File: src/rtl/mac_divmod_if.sv
// Operand/result handshake bundle for the mac_divmod restoring divider.
// The master side supplies operands and consumes results; the slave side is the divider.
interface mac_divmod_if #(
  parameter int DIVIDEND_W = 32,
  parameter int DIVISOR_W  = 16
);
  logic                  in_valid;
  logic                  in_ready;
  logic [DIVIDEND_W-1:0] dividend;
  logic [DIVISOR_W-1:0]  divisor;
  logic                  out_valid;
  logic                  out_ready;
  logic [DIVIDEND_W-1:0] quotient;
  logic [DIVISOR_W-1:0]  remainder;
  logic                  div_by_zero;
  logic                  busy;

  modport master (
    output in_valid, dividend, divisor, out_ready,
    input  in_ready, out_valid, quotient, remainder, div_by_zero, busy
  );

  modport slave (
    input  in_valid, dividend, divisor, out_ready,
    output in_ready, out_valid, quotient, remainder, div_by_zero, busy
  );
endinterface

File: src/rtl/mac_divmod.sv
// Sequential restoring divider: dividend = quotient*divisor + remainder, one quotient bit per clock.
// Zero divisors short-circuit to an all-ones quotient with the low dividend bits as remainder.
module mac_divmod #(
  parameter int DIVIDEND_W = 32,
  parameter int DIVISOR_W  = 16
) (
  input  logic           clk,
  input  logic           rst,
  mac_divmod_if.slave    bus
);
  localparam logic [1:0] S_IDLE = 2'd0;
  localparam logic [1:0] S_CALC = 2'd1;
  localparam logic [1:0] S_DONE = 2'd2;
  localparam int         CNT_W  = $clog2(DIVIDEND_W + 1);

  logic [1:0]            state;
  logic [DIVISOR_W-1:0]  p_q;
  logic [DIVIDEND_W-1:0] shift_q;
  logic [DIVISOR_W-1:0]  div_q;
  logic [CNT_W-1:0]      cnt_q;
  logic [DIVIDEND_W-1:0] quot_q;
  logic [DIVISOR_W-1:0]  rem_q;
  logic                  dbz_q;

  logic [DIVISOR_W:0]    p_shift;
  logic [DIVISOR_W-1:0]  p_diff;
  logic [DIVISOR_W-1:0]  p_next;
  logic                  q_bit;

  // The partial remainder stays below the divisor, so after each subtract it fits in
  // DIVISOR_W bits; only the shifted value needs the extra bit for the compare.
  always_comb begin
    // NOTE: every signal assigned here gets a value on every pass, so no latch is inferred.
    p_shift = {p_q, shift_q[DIVIDEND_W-1]};
    q_bit   = (p_shift >= {1'b0, div_q});
    p_diff  = p_shift[DIVISOR_W-1:0] - div_q;
    p_next  = q_bit ? p_diff : p_shift[DIVISOR_W-1:0];
  end

  // NOTE: state registers use non-blocking assignments so every flop samples pre-edge values.
  always_ff @(posedge clk or posedge rst) begin
    if (rst) begin
      state   <= S_IDLE;
      p_q     <= '0;
      shift_q <= '0;
      div_q   <= '0;
      cnt_q   <= '0;
      quot_q  <= '0;
      rem_q   <= '0;
      dbz_q   <= 1'b0;
    end else begin
      case (state)
        S_IDLE: begin
          if (bus.in_valid) begin
            div_q <= bus.divisor;
            if (bus.divisor == '0) begin
              quot_q <= '1;
              rem_q  <= bus.dividend[DIVISOR_W-1:0];
              dbz_q  <= 1'b1;
              state  <= S_DONE;
            end else begin
              dbz_q   <= 1'b0;
              p_q     <= '0;
              shift_q <= bus.dividend;
              cnt_q   <= CNT_W'(DIVIDEND_W - 1);
              state   <= S_CALC;
            end
          end
        end
        S_CALC: begin
          p_q     <= p_next;
          shift_q <= {shift_q[DIVIDEND_W-2:0], q_bit};
          cnt_q   <= cnt_q - 1'b1;
          // Last iteration: publish the freshly computed bit together with the rest.
          if (cnt_q == '0) begin
            quot_q <= {shift_q[DIVIDEND_W-2:0], q_bit};
            rem_q  <= p_next;
            state  <= S_DONE;
          end
        end
        S_DONE: begin
          if (bus.out_ready) state <= S_IDLE;
        end
        default: state <= S_IDLE;
      endcase
    end
  end

  assign bus.in_ready    = (state == S_IDLE);
  assign bus.busy        = (state == S_CALC);
  assign bus.out_valid   = (state == S_DONE);
  assign bus.quotient    = quot_q;
  assign bus.remainder   = rem_q;
  assign bus.div_by_zero = dbz_q;
endmodule

File: src/flat_wrapper.sv
// flat-port wrapper written by rule: the top's interface ports become plain ports
module mac_divmod_flat 
#(
  parameter int DIVIDEND_W = 32,
  parameter int DIVISOR_W  = 16
)
  (clk, rst, bus_in_valid, bus_dividend, bus_divisor, bus_out_ready, bus_in_ready, bus_out_valid, bus_quotient, bus_remainder, bus_div_by_zero, bus_busy);
  mac_divmod_if #(.DIVIDEND_W(DIVIDEND_W), .DIVISOR_W(DIVISOR_W)) bus_i ();
  input  logic clk;
  input  logic rst;
  input wire logic [$bits(bus_i.in_valid)-1:0] bus_in_valid;
  input wire logic [$bits(bus_i.dividend)-1:0] bus_dividend;
  input wire logic [$bits(bus_i.divisor)-1:0] bus_divisor;
  input wire logic [$bits(bus_i.out_ready)-1:0] bus_out_ready;
  output wire logic [$bits(bus_i.in_ready)-1:0] bus_in_ready;
  output wire logic [$bits(bus_i.out_valid)-1:0] bus_out_valid;
  output wire logic [$bits(bus_i.quotient)-1:0] bus_quotient;
  output wire logic [$bits(bus_i.remainder)-1:0] bus_remainder;
  output wire logic [$bits(bus_i.div_by_zero)-1:0] bus_div_by_zero;
  output wire logic [$bits(bus_i.busy)-1:0] bus_busy;
  assign bus_i.in_valid = bus_in_valid;
  assign bus_i.dividend = bus_dividend;
  assign bus_i.divisor = bus_divisor;
  assign bus_i.out_ready = bus_out_ready;
  assign bus_in_ready = bus_i.in_ready;
  assign bus_out_valid = bus_i.out_valid;
  assign bus_quotient = bus_i.quotient;
  assign bus_remainder = bus_i.remainder;
  assign bus_div_by_zero = bus_i.div_by_zero;
  assign bus_busy = bus_i.busy;
  mac_divmod #(.DIVIDEND_W(DIVIDEND_W), .DIVISOR_W(DIVISOR_W)) u_core (.clk(clk), .rst(rst), .bus(bus_i));
endmodule
File: config.mk
export PLATFORM = ihp-sg13g2
export DESIGN_NAME = mac_divmod_flat
export DESIGN_NICKNAME = d
export VERILOG_FILES = /design/src/rtl/mac_divmod_if.sv /design/src/rtl/mac_divmod.sv /design/src/flat_wrapper.sv
export SDC_FILE = /design/constraint.sdc
export NUM_CORES = 1
export LEC_CHECK = 0
export ABC_CLOCK_PERIOD_IN_PS = 2900
export BUFFER_PORTS_ARGS = -buffer_cell sg13g2_buf_2
export CORE_ASPECT_RATIO = 0.8
export CORE_MARGIN = 20
export CORE_UTILIZATION = 35
export CTS_CLUSTER_SIZE = 8
export DETAILED_ROUTE_END_ITERATION = 10
export SLEW_MARGIN = 5
export SYNTH_ARGS = -nofsm -noshare
export SYNTH_HDL_FRONTEND = slang
export SYNTH_SLANG_ARGS = --single-unit
File: constraint.sdc
create_clock -name clk -period 2.9 [get_ports clk]
set_input_delay 0.435 -clock clk [delete_from_list [all_inputs] [get_ports clk]]
set_output_delay 0.435 -clock clk [all_outputs]
set_load 0.005 [all_outputs]
==> results of run 1 <==
area by class of cell:
type | instances | area, um2
clock buffer | 49 | 1500
clock inverter | 7 | 38.1
fill | 1974 | 18100
inverter | 47 | 256
multi-input combinational | 500 | 4850
sequential | 121 | 5930
timing repair buffer | 182 | 1510
registers in the layout, summed over array words and instances, names as in the netlist:
signal                  flops
u_core.bus.div_by_zero      1
u_core.bus.quotient        32
u_core.bus.remainder       16
u_core.cnt_q                6
u_core.div_q               16
u_core.p_q                 16
u_core.shift_q             32
u_core.state                2
placed cells by master (no fill, tap or decap), drive strengths merged, types with 18 or more instances in the layout:
master	count
o21ai	145
nand2b	19
and2	53
mux2	18
nor2	35
inv	54
nand2	65
xnor2	25
a21oi	57
buf	231
dfrbpq	121
layer usage:
layer / track usage / part of all wire
Metal2: 0.147 / 0.49
Metal3: 0.120 / 0.49
Metal4: 0 / 0.020
Metal5: 0 / 0.00054
where the power goes:
group          switching, mW  internal [mW]
combinational           1.32           1.13
clock                  0.646           1.64
sequential             0.387           3.24
cells by family after synthesis:
logic type | synth area share
xor+xnor | 0.0353
buf+inv | 0.0638
flops | 0.515
simple gates | 0.169
compound gates | 0.189
mux | 0.0284
how the worst max path moves through the flow:
| stage | endpoint | cells after the start |
|---|---|---|
| 6_report | u_core.bus.remainder[7] | 10 |
| 4_1_cts | u_core.bus.remainder[7] | 10 |
| 3_5_place_dp | u_core.bus.quotient[25] | 10 |
| 5_1_grt | u_core.bus.remainder[7] | 10 |
| 2_1_floorplan | u_core.bus.div_by_zero | 1 |
| 3_3_place_gp | u_core.bus.quotient[10] | 10 |
==> results_dict.tcl, run 1 <==
set metrics [dict create \
    outcome "complete, but fails checks" \
    violations "fanout limit" \
    grtUsageTotal 0.0661 \
    fin_crit_ns 2.08 \
    viasPerCell 5.93 \
    grt_pass1_wl_mm 37.6 \
    drtAntennaViolNets 0 \
    vdd_drop_max_v 0.0206 \
    fin_worst_skew_ns 0.00743 \
    slew-limit-headroom 0.863 \
    netlist_top_cells_count "o21ai_1, dfrbpq_1, nand2_1, a21oi_1, and2_1" \
    worstHoldPathCells 2 \
    cts_root_buffer "buf_8" \
    cts_setup_buffers 0 \
    rsz0062_at_grt "false" \
    cts_inserted_buffers 49 \
    yosys_warnings 1 \
    ctsResizeCount 0 \
    synth_area_leaders "dfrbpq_1, o21ai_1, a21oi_1" \
    drv_fanout 1 \
    synth_top_area_frac 0.515 \
    ys_seq_area_frac 0.515 \
    ys_types 31 \
    period_share 0.716 \
    cp_cell_sequence "inv_1, a221oi_1, a221oi_1, a21o_2, nand4_1, nand3_1, buf_1, nor2_1, xnor2_1, o21ai_1" \
    worstSkewPairLatency_ns 0.37 \
    rr_endpoint "u_core.bus.remainder[7]" \
    post-route-util 0.438 \
    grt_pass1_vias 5723 \
    critPathTopFamily "compound AO/OA/AOI/OAI gates" \
    clockBufferDepth 3 \
    grt_max_degree 17 \
    crit_type "reg -> reg" \
    grt_antenna_before_repair 0 \
    start_kind "flip-flop" \
    critPathCaptureType "flip-flop" \
    wl_metal2_mm 11.8 \
    finalHoldViolCount 0 \
    drive_above_1_share 0.177 \
    core_um2 32200 \
    wl_metal3_mm 11.8 \
    start_util 0.358 \
    yosysMostFrequentCell "o21ai_1" \
    clkSinkCount 121 \
    die_w_um 243 \
    r2r_cells 10 \
    cpPeakStageDelay_ns 0.31 \
    wire_per_inst_um 26.6 \
    synthFlopType "dfrbpq_1" \
    hp-start "bus_divisor[8]" \
    reg2reg_from "u_core.p_q[1]" \
    taps 0 \
    yosysTopAreaCell "dfrbpq_1" \
    r2r_slack_ns 0.82 \
    cp_data_required_time_ns 3.14 \
    hold_path_end "u_core.div_q[8]" \
    dp_hpwl_mm 19.0 \
    final_max_slew_viol_count 0 \
    cp_common_cell "a221oi_1" \
    avgSynthCellArea_um2 15.9 \
    routed_wl_mm 24.1 \
    stdcell_area_um2 14100 \
    drtPass1Iterations 4 \
    worst_slack_ns 0.823 \
    critPathSlowestCell "nand3_1" \
    cts.clk_slew.worst_paths_ns 0.03 \
    cp-startpoint "u_core.p_q[1]" \
    setup_violations 0 \
    p_total_mw 8.36 \
    hold_path.class "in -> reg" \
    metal4_length_um 471 \
    die_h_um 202 \
    drt_iter0_drc 278 \
    hold_ws_ns 0.269 \
    grt-ovfl-total 0 \
    synthCells 726 \
    power_density_nw_per_um2 594 \
    cts_tree "built" \
    pin_count 104 \
    fp-row-count 42 \
    dp_slack_ns 0.723 \
    fin_setup_tns_ns 0 \
    max_freq_mhz 481 \
    drc 0 \
    layout.nets 953 \
    vias 5373 \
    synthesis.nets 778 \
    place_area_um2 12500 \
    syn_area_um2 11500 \
    critPathMaxFanout 8 \
    dp.cells 850 \
    hold_buffers 0 \
    cap_violations 0 \
    crit_buf_inv 2 \
    leakage_nw 1210 \
    fin_cells 906 \
    antenna_cells 0 \
    worst_slew_pin_slew_ns 0.342 \
    htree_levels 5 \
    synth_seq_cells 121 \
    gp_congestion 0.519 \
    die_area_um2 49100 \
    arrival_ns 2.32 \
    area_growth_pct 22.4 \
    place.port_buffers 103 \
]
Power figures use the tool's default switching activity.
==> inputs of run 2 (changes only) <==
--- a/config.mk
+++ b/config.mk
@@ -5,7 +5,7 @@
 export SDC_FILE = /design/constraint.sdc
 export NUM_CORES = 1
 export LEC_CHECK = 0
-export ABC_CLOCK_PERIOD_IN_PS = 2900
+export ABC_CLOCK_PERIOD_IN_PS = 2000
 export BUFFER_PORTS_ARGS = -buffer_cell sg13g2_buf_2
 export CORE_ASPECT_RATIO = 0.8
 export CORE_MARGIN = 20
==> constraint.sdc (replaced) <==
create_clock -name clk -period 2 [get_ports clk]
set_input_delay 0.3 -clock clk [delete_from_list [all_inputs] [get_ports clk]]
set_output_delay 0.3 -clock clk [all_outputs]
set_load 0.005 [all_outputs]
==> run 2 against run 1 <==
The run still ends with fanout limit unresolved; flip-flop and latch count did not move; power rose by 47%; non-clock buffer count rose by 18; wire length rose by 3.0%; clock-buffer cell count did not move; final cell count rose by 2.0%; highest routed layer is now Metal4.
==> results_dict.tcl, run 2 (synthesis gave the netlist of run 1 again) <==
set metrics [dict create \
    fp-row-count 42 \
    die_w_um 243 \
    period_share 0.916 \
    leakage_nw 1200 \
    hold_buffers 0 \
    final_common_cell "o21ai_1" \
    die_h_um 202 \
    wl_metal2_mm 12.8 \
    cts_root_buffer "buf_8" \
    final_cell_mix "o21ai_1, dfrbpq_1, buf_2" \
    cts.clk_slew.worst_paths_ns 0.02 \
    clockBufferDepth 3 \
    setup_violations 0 \
    start_kind "flip-flop" \
    cp-startpoint "u_core.div_q[9]" \
    layout.nets 971 \
    dp_hpwl_mm 19.2 \
    routed_wl_mm 24.8 \
    cp_data_required_time_ns 2.25 \
    critPathCaptureType "flip-flop" \
    metal4_length_um 226 \
    viasPerCell 5.90 \
    clkSinkCount 121 \
    cap_violations 0 \
    power_density_nw_per_um2 858 \
    fin_crit_ns 1.83 \
    place.port_buffers 103 \
    taps 0 \
    grt_pass1_vias 5881 \
    crit_type "reg -> reg" \
    antenna_cells 0 \
    drtAntennaViolNets 0 \
    gp_congestion 0.518 \
    fin_worst_skew_ns 0.00691 \
    p_total_mw 12.3 \
    arrival_ns 2.08 \
    rr_endpoint "u_core.bus.remainder[15]" \
    hp-start "bus_divisor[12]" \
    slew-limit-headroom 0.898 \
    critPathMaxFanout 7 \
    core_um2 32200 \
    violations "fanout limit" \
    finalHoldViolCount 0 \
    area_growth_pct 24.5 \
    fin_setup_tns_ns 0 \
    r2r_cells 10 \
    wire_per_inst_um 26.8 \
    pin_count 104 \
    grt_pass1_wl_mm 38.7 \
    worstHoldPathCells 2 \
    drt_iter0_drc 198 \
    drc 0 \
    htree_levels 5 \
    rsz0062_at_grt "false" \
    vias 5449 \
    vdd_drop_max_v 0.0111 \
    cts_inserted_buffers 49 \
    drtPass1Iterations 5 \
    cts_tree "built" \
    hold_path.class "in -> reg" \
    drv_fanout 1 \
    outcome "complete, but fails checks" \
    final_max_slew_viol_count 0 \
    start_util 0.358 \
    grtUsageTotal 0.0680 \
    r2r_slack_ns 0.17 \
    drive_above_1_share 0.193 \
    wl_metal3_mm 11.8 \
    max_freq_mhz 546 \
    grt-ovfl-total 0 \
    worstSkewPairLatency_ns 0.37 \
    grt_max_degree 17 \
    worst_slew_pin_slew_ns 0.256 \
    die_area_um2 49100 \
    reg2reg_from "u_core.div_q[9]" \
    hold_path_end "u_core.div_q[12]" \
    grt_antenna_before_repair 0 \
]
==> run 2: worst max path at each step <==
stage / to / slack (ns) / depth (start not counted)
after floorplan: u_core.bus.remainder[15] / 0.39 / 10
after global placement: u_core.bus.quotient[25] / 0.22 / 11
after detailed placement: u_core.p_q[2] / 0.19 / 11
after CTS: u_core.bus.remainder[3] / 0.16 / 11
after global routing: u_core.bus.remainder[15] / 0.01 / 10
final: u_core.bus.remainder[15] / 0.17 / 10
==> run 2: area by class of cell <==
cell class / count / area (um2)
Fill cell: 1963 / 17800
Sequential cell: 121 / 5930
Multi-Input combinational cell: 500 / 4850
Timing Repair Buffer: 200 / 1750
Clock buffer: 49 / 1500
Inverter: 47 / 258
Clock inverter: 7 / 38.1
==> run 2: what timing repair did <==
| item | CTS | global route |
|---|---|---|
| hold endpoints to repair | 0 | 0 |
| setup buffers | 0 | 1 |
| setup endpoints to repair | 0 | 8 |
| resized for setup | 0 | 1 |
==> run 2: metal layers <==
| metal | global-route usage | part of all wire | vias up |
|---|---|---|---|
| Metal5 | 0 | 0 | - |
| Metal4 | 0 | 0.0091 | 0 |
| Metal3 | 0.120 | 0.48 | 49 |
| Metal2 | 0.155 | 0.51 | 2469 |
| Metal1 | - | - | 2931 |
==> run 2: metrics by stage <==
stage | hold WS, ns | util | area [um2] | instances | setup WS [ns]
2_1_floorplan | 0.260 | - | 11500 | 726 | 0.389
3_3_place_gp | 0.279 | 0.397 | 12800 | 867 | 0.225
3_5_place_dp | 0.279 | 0.397 | 12800 | 867 | 0.192
4_1_cts | 0.112 | 0.445 | 14300 | 923 | 0.161
5_1_grt | 0.108 | 0.446 | 14300 | 924 | 0.0117
6_report | 0.133 | 0.446 | 14300 | 924 | 0.167
==> run 2: report_power, final <==
part           switching [mW]  internal (mW)
Combinational            2.00           1.74
Sequential              0.548           4.70
Clock                   0.938           2.38
==> run 2: worst max-delay path, stage by stage, from the launching register on <==
cell and delay, ns:
dfrbpq_1 0.24, nand2b_1 0.08, a221oi_1 0.20, a221oi_1 0.11, o21ai_1 0.19, buf_1 0.12
nand3_1 0.16, o21ai_1 0.15, xnor2_1 0.15, mux2_1 0.20, a21o_1 0.12
==> inputs of run 3 (changes only) <==
--- a/config.mk
+++ b/config.mk
@@ -5,10 +5,10 @@
 export SDC_FILE = /design/constraint.sdc
 export NUM_CORES = 1
 export LEC_CHECK = 0
-export ABC_CLOCK_PERIOD_IN_PS = 2000
+export ABC_CLOCK_PERIOD_IN_PS = 2150
 export BUFFER_PORTS_ARGS = -buffer_cell sg13g2_buf_2
 export CORE_ASPECT_RATIO = 0.8
-export CORE_MARGIN = 20
+export CORE_MARGIN = 22
 export CORE_UTILIZATION = 35
 export CTS_CLUSTER_SIZE = 8
 export DETAILED_ROUTE_END_ITERATION = 10
==> constraint.sdc (replaced) <==
create_clock -name clk -period 2.15 [get_ports clk]
set_input_delay 0.3225 -clock clk [delete_from_list [all_inputs] [get_ports clk]]
set_output_delay 0.3225 -clock clk [all_outputs]
set_load 0.005 [all_outputs]
==> run 3 against run 2 <==
The flow still finishes with violations (fanout limit); maximum frequency rose by 1.6%; clock skew shrank 0.0024 ns; sequential power decreased by 6.7%; final cell count shrank 0.76%; utilization fell by 0.24 points; sequential share of layout area up 0.23 points; largest cell class unchanged; highest routed layer unchanged.
==> results_dict.tcl, run 3 (synthesis gave the netlist of run 1 again) <==
set metrics [dict create \
    fin_worst_skew_ns 0.00456 \
    violations "fanout limit" \
    grtUsageTotal 0.0659 \
    post-route-util 0.443 \
    vdd_drop_max_v 0.0231 \
    critPathMaxFanout 7 \
    antenna_cells 0 \
    vias 5408 \
    pin_count 104 \
    internal_power_mw 8.19 \
    htree_levels 5 \
    area_growth_pct 23.8 \
    leakage_nw 1210 \
    p_sw_frac 0.282 \
    cts_tree "built" \
    r2r_slack_ns 0.35 \
    critPathSlowestCell "dfrbpq_1" \
    die_h_um 206 \
    final_common_cell "o21ai_1" \
    viasPerCell 5.90 \
    clkSinkCount 121 \
    reg2reg_from "u_core.p_q[8]" \
    drtAntennaViolNets 0 \
    slew-limit-headroom 0.904 \
    cpPeakStageDelay_ns 0.23 \
    r2r_cells 9 \
    fin_setup_tns_ns 0 \
    drt_iter0_drc 187 \
    clockBufferDepth 3 \
    cp-startpoint "u_core.p_q[8]" \
    cp_cell_sequence "nand2b_1, a221oi_1, a221oi_1, o21ai_1, nand3_1, o21ai_1, xnor2_1, mux2_1, a21o_1" \
    rr_endpoint "u_core.bus.remainder[15]" \
    crit_type "reg -> reg" \
    cp_data_required_time_ns 2.39 \
    clkPwrFrac 0.269 \
    finalHoldViolCount 0 \
    gp_congestion 0.534 \
    dp_hpwl_mm 19.7 \
    hold_buffers 0 \
    critPathCaptureType "flip-flop" \
    fp-row-count 42 \
    critPathTopFamily "compound AO/OA/AOI/OAI gates" \
    place.port_buffers 103 \
    fin_crit_ns 1.80 \
    drc 0 \
    switching_power_mw 3.22 \
    wire_per_inst_um 27.3 \
    crit_buf_inv 0 \
    start_kind "flip-flop" \
    dp_slack_ns 0.234 \
    crit_end "u_core.bus.remainder[15]" \
    period_share 0.839 \
    worstSkewPairLatency_ns 0.36 \
    setup_violations 0 \
    max_freq_mhz 554 \
    drive_above_1_share 0.190 \
    worst_slew_pin_slew_ns 0.241 \
    power_density_nw_per_um2 801 \
    drtPass1Iterations 5 \
    rsz0062_at_grt "false" \
    final_cell_mix "o21ai_1, dfrbpq_1, buf_2" \
    power_frac_seq 0.429 \
    die_w_um 247 \
    taps 0 \
    arrival_ns 2.05 \
    cap_violations 0 \
    routed_wl_mm 25.0 \
    crit_cells 9 \
    drv_fanout 1 \
    outcome "complete, but fails checks" \
    final_max_slew_viol_count 0 \
    cts.clk_slew.worst_paths_ns 0.02 \
    hold_path.class "in -> reg" \
    grt-ovfl-total 0 \
    grt_pass1_vias 5854 \
    cts_root_buffer "buf_8" \
    grt_antenna_before_repair 0 \
    grt_max_degree 17 \
    cts_inserted_buffers 49 \
    die_area_um2 50900 \
    layout.nets 964 \
    cts_setup_buffers 0 \
    start_util 0.358 \
    core_um2 32200 \
    worst_slack_ns 0.346 \
    p_comb_frac 0.302 \
    ctsResizeCount 0 \
    grt_pass1_wl_mm 38.6 \
]
==> run 3: worst reg2reg max path, stage by stage (launching register included) <==
cell      delay [ns]
dfrbpq_1        0.23
nand2b_1        0.11
a221oi_1        0.18
a221oi_1        0.10
o21ai_1         0.20
nand3_1         0.20
o21ai_1         0.16
xnor2_1         0.18
mux2_1          0.21
a21o_1          0.12
==> run 3: final cells by class <==
cell class / count / area, um2
Timing Repair Buffer: 193 / 1670
Clock inverter: 7 / 38.1
Sequential cell: 121 / 5930
Fill cell: 1977 / 17900
Inverter: 47 / 258
Multi-Input combinational cell: 500 / 4850
Clock buffer: 49 / 1500
==> run 3: per-stage QoR <==
stage	std cells	cell area, um2	hold slack, ns	power (mW)
2_1_floorplan	726	11500	0.260	7.36
3_5_place_dp	860	12700	0.278	8.35
3_3_place_gp	860	12700	0.279	8.28
4_1_cts	916	14200	0.137	11.5
6_report	917	14300	0.162	11.4
5_1_grt	917	14300	0.133	12.1
==> run 3: worst min path at each step <==
stage / from / endpoint / slack [ns] / cells after the start
after floorplan: u_core.cnt_q[2] / u_core.cnt_q[2] / 0.26 / 1
after global placement: u_core.cnt_q[2] / u_core.cnt_q[2] / 0.28 / 1
after detailed placement: u_core.cnt_q[2] / u_core.cnt_q[2] / 0.28 / 1
after CTS: bus_out_ready / u_core.state[1] / 0.14 / 3
after global routing: bus_divisor[13] / u_core.div_q[13] / 0.13 / 2
final: bus_divisor[9] / u_core.div_q[9] / 0.16 / 2
==> run 3: metal layers <==
| layer | GRT usage | wire length (um) | vias to the layer above | share of wire |
|---|---|---|---|---|
| Metal1 | - | - | 2929 | - |
| Metal2 | 0.153 | 12900 | 2441 | 0.52 |
| Metal3 | 0.114 | 11700 | 38 | 0.47 |
| Metal4 | 0.00104 | 378 | 0 | 0.015 |
| Metal5 | 0 | 0 | - | 0 |
==> run 3: power groups by stage <==
| stage | registers [mW] | clock network, mW | logic (mW) |
|---|---|---|---|
| after floorplan | 4.68 | 0 | 2.67 |
| after global placement | 4.92 | 0 | 3.37 |
| after detailed placement | 4.93 | 0 | 3.42 |
| after CTS | 4.91 | 3.10 | 3.46 |
| after global routing | 5.00 | 3.22 | 3.88 |
| final | 4.90 | 3.07 | 3.45 |
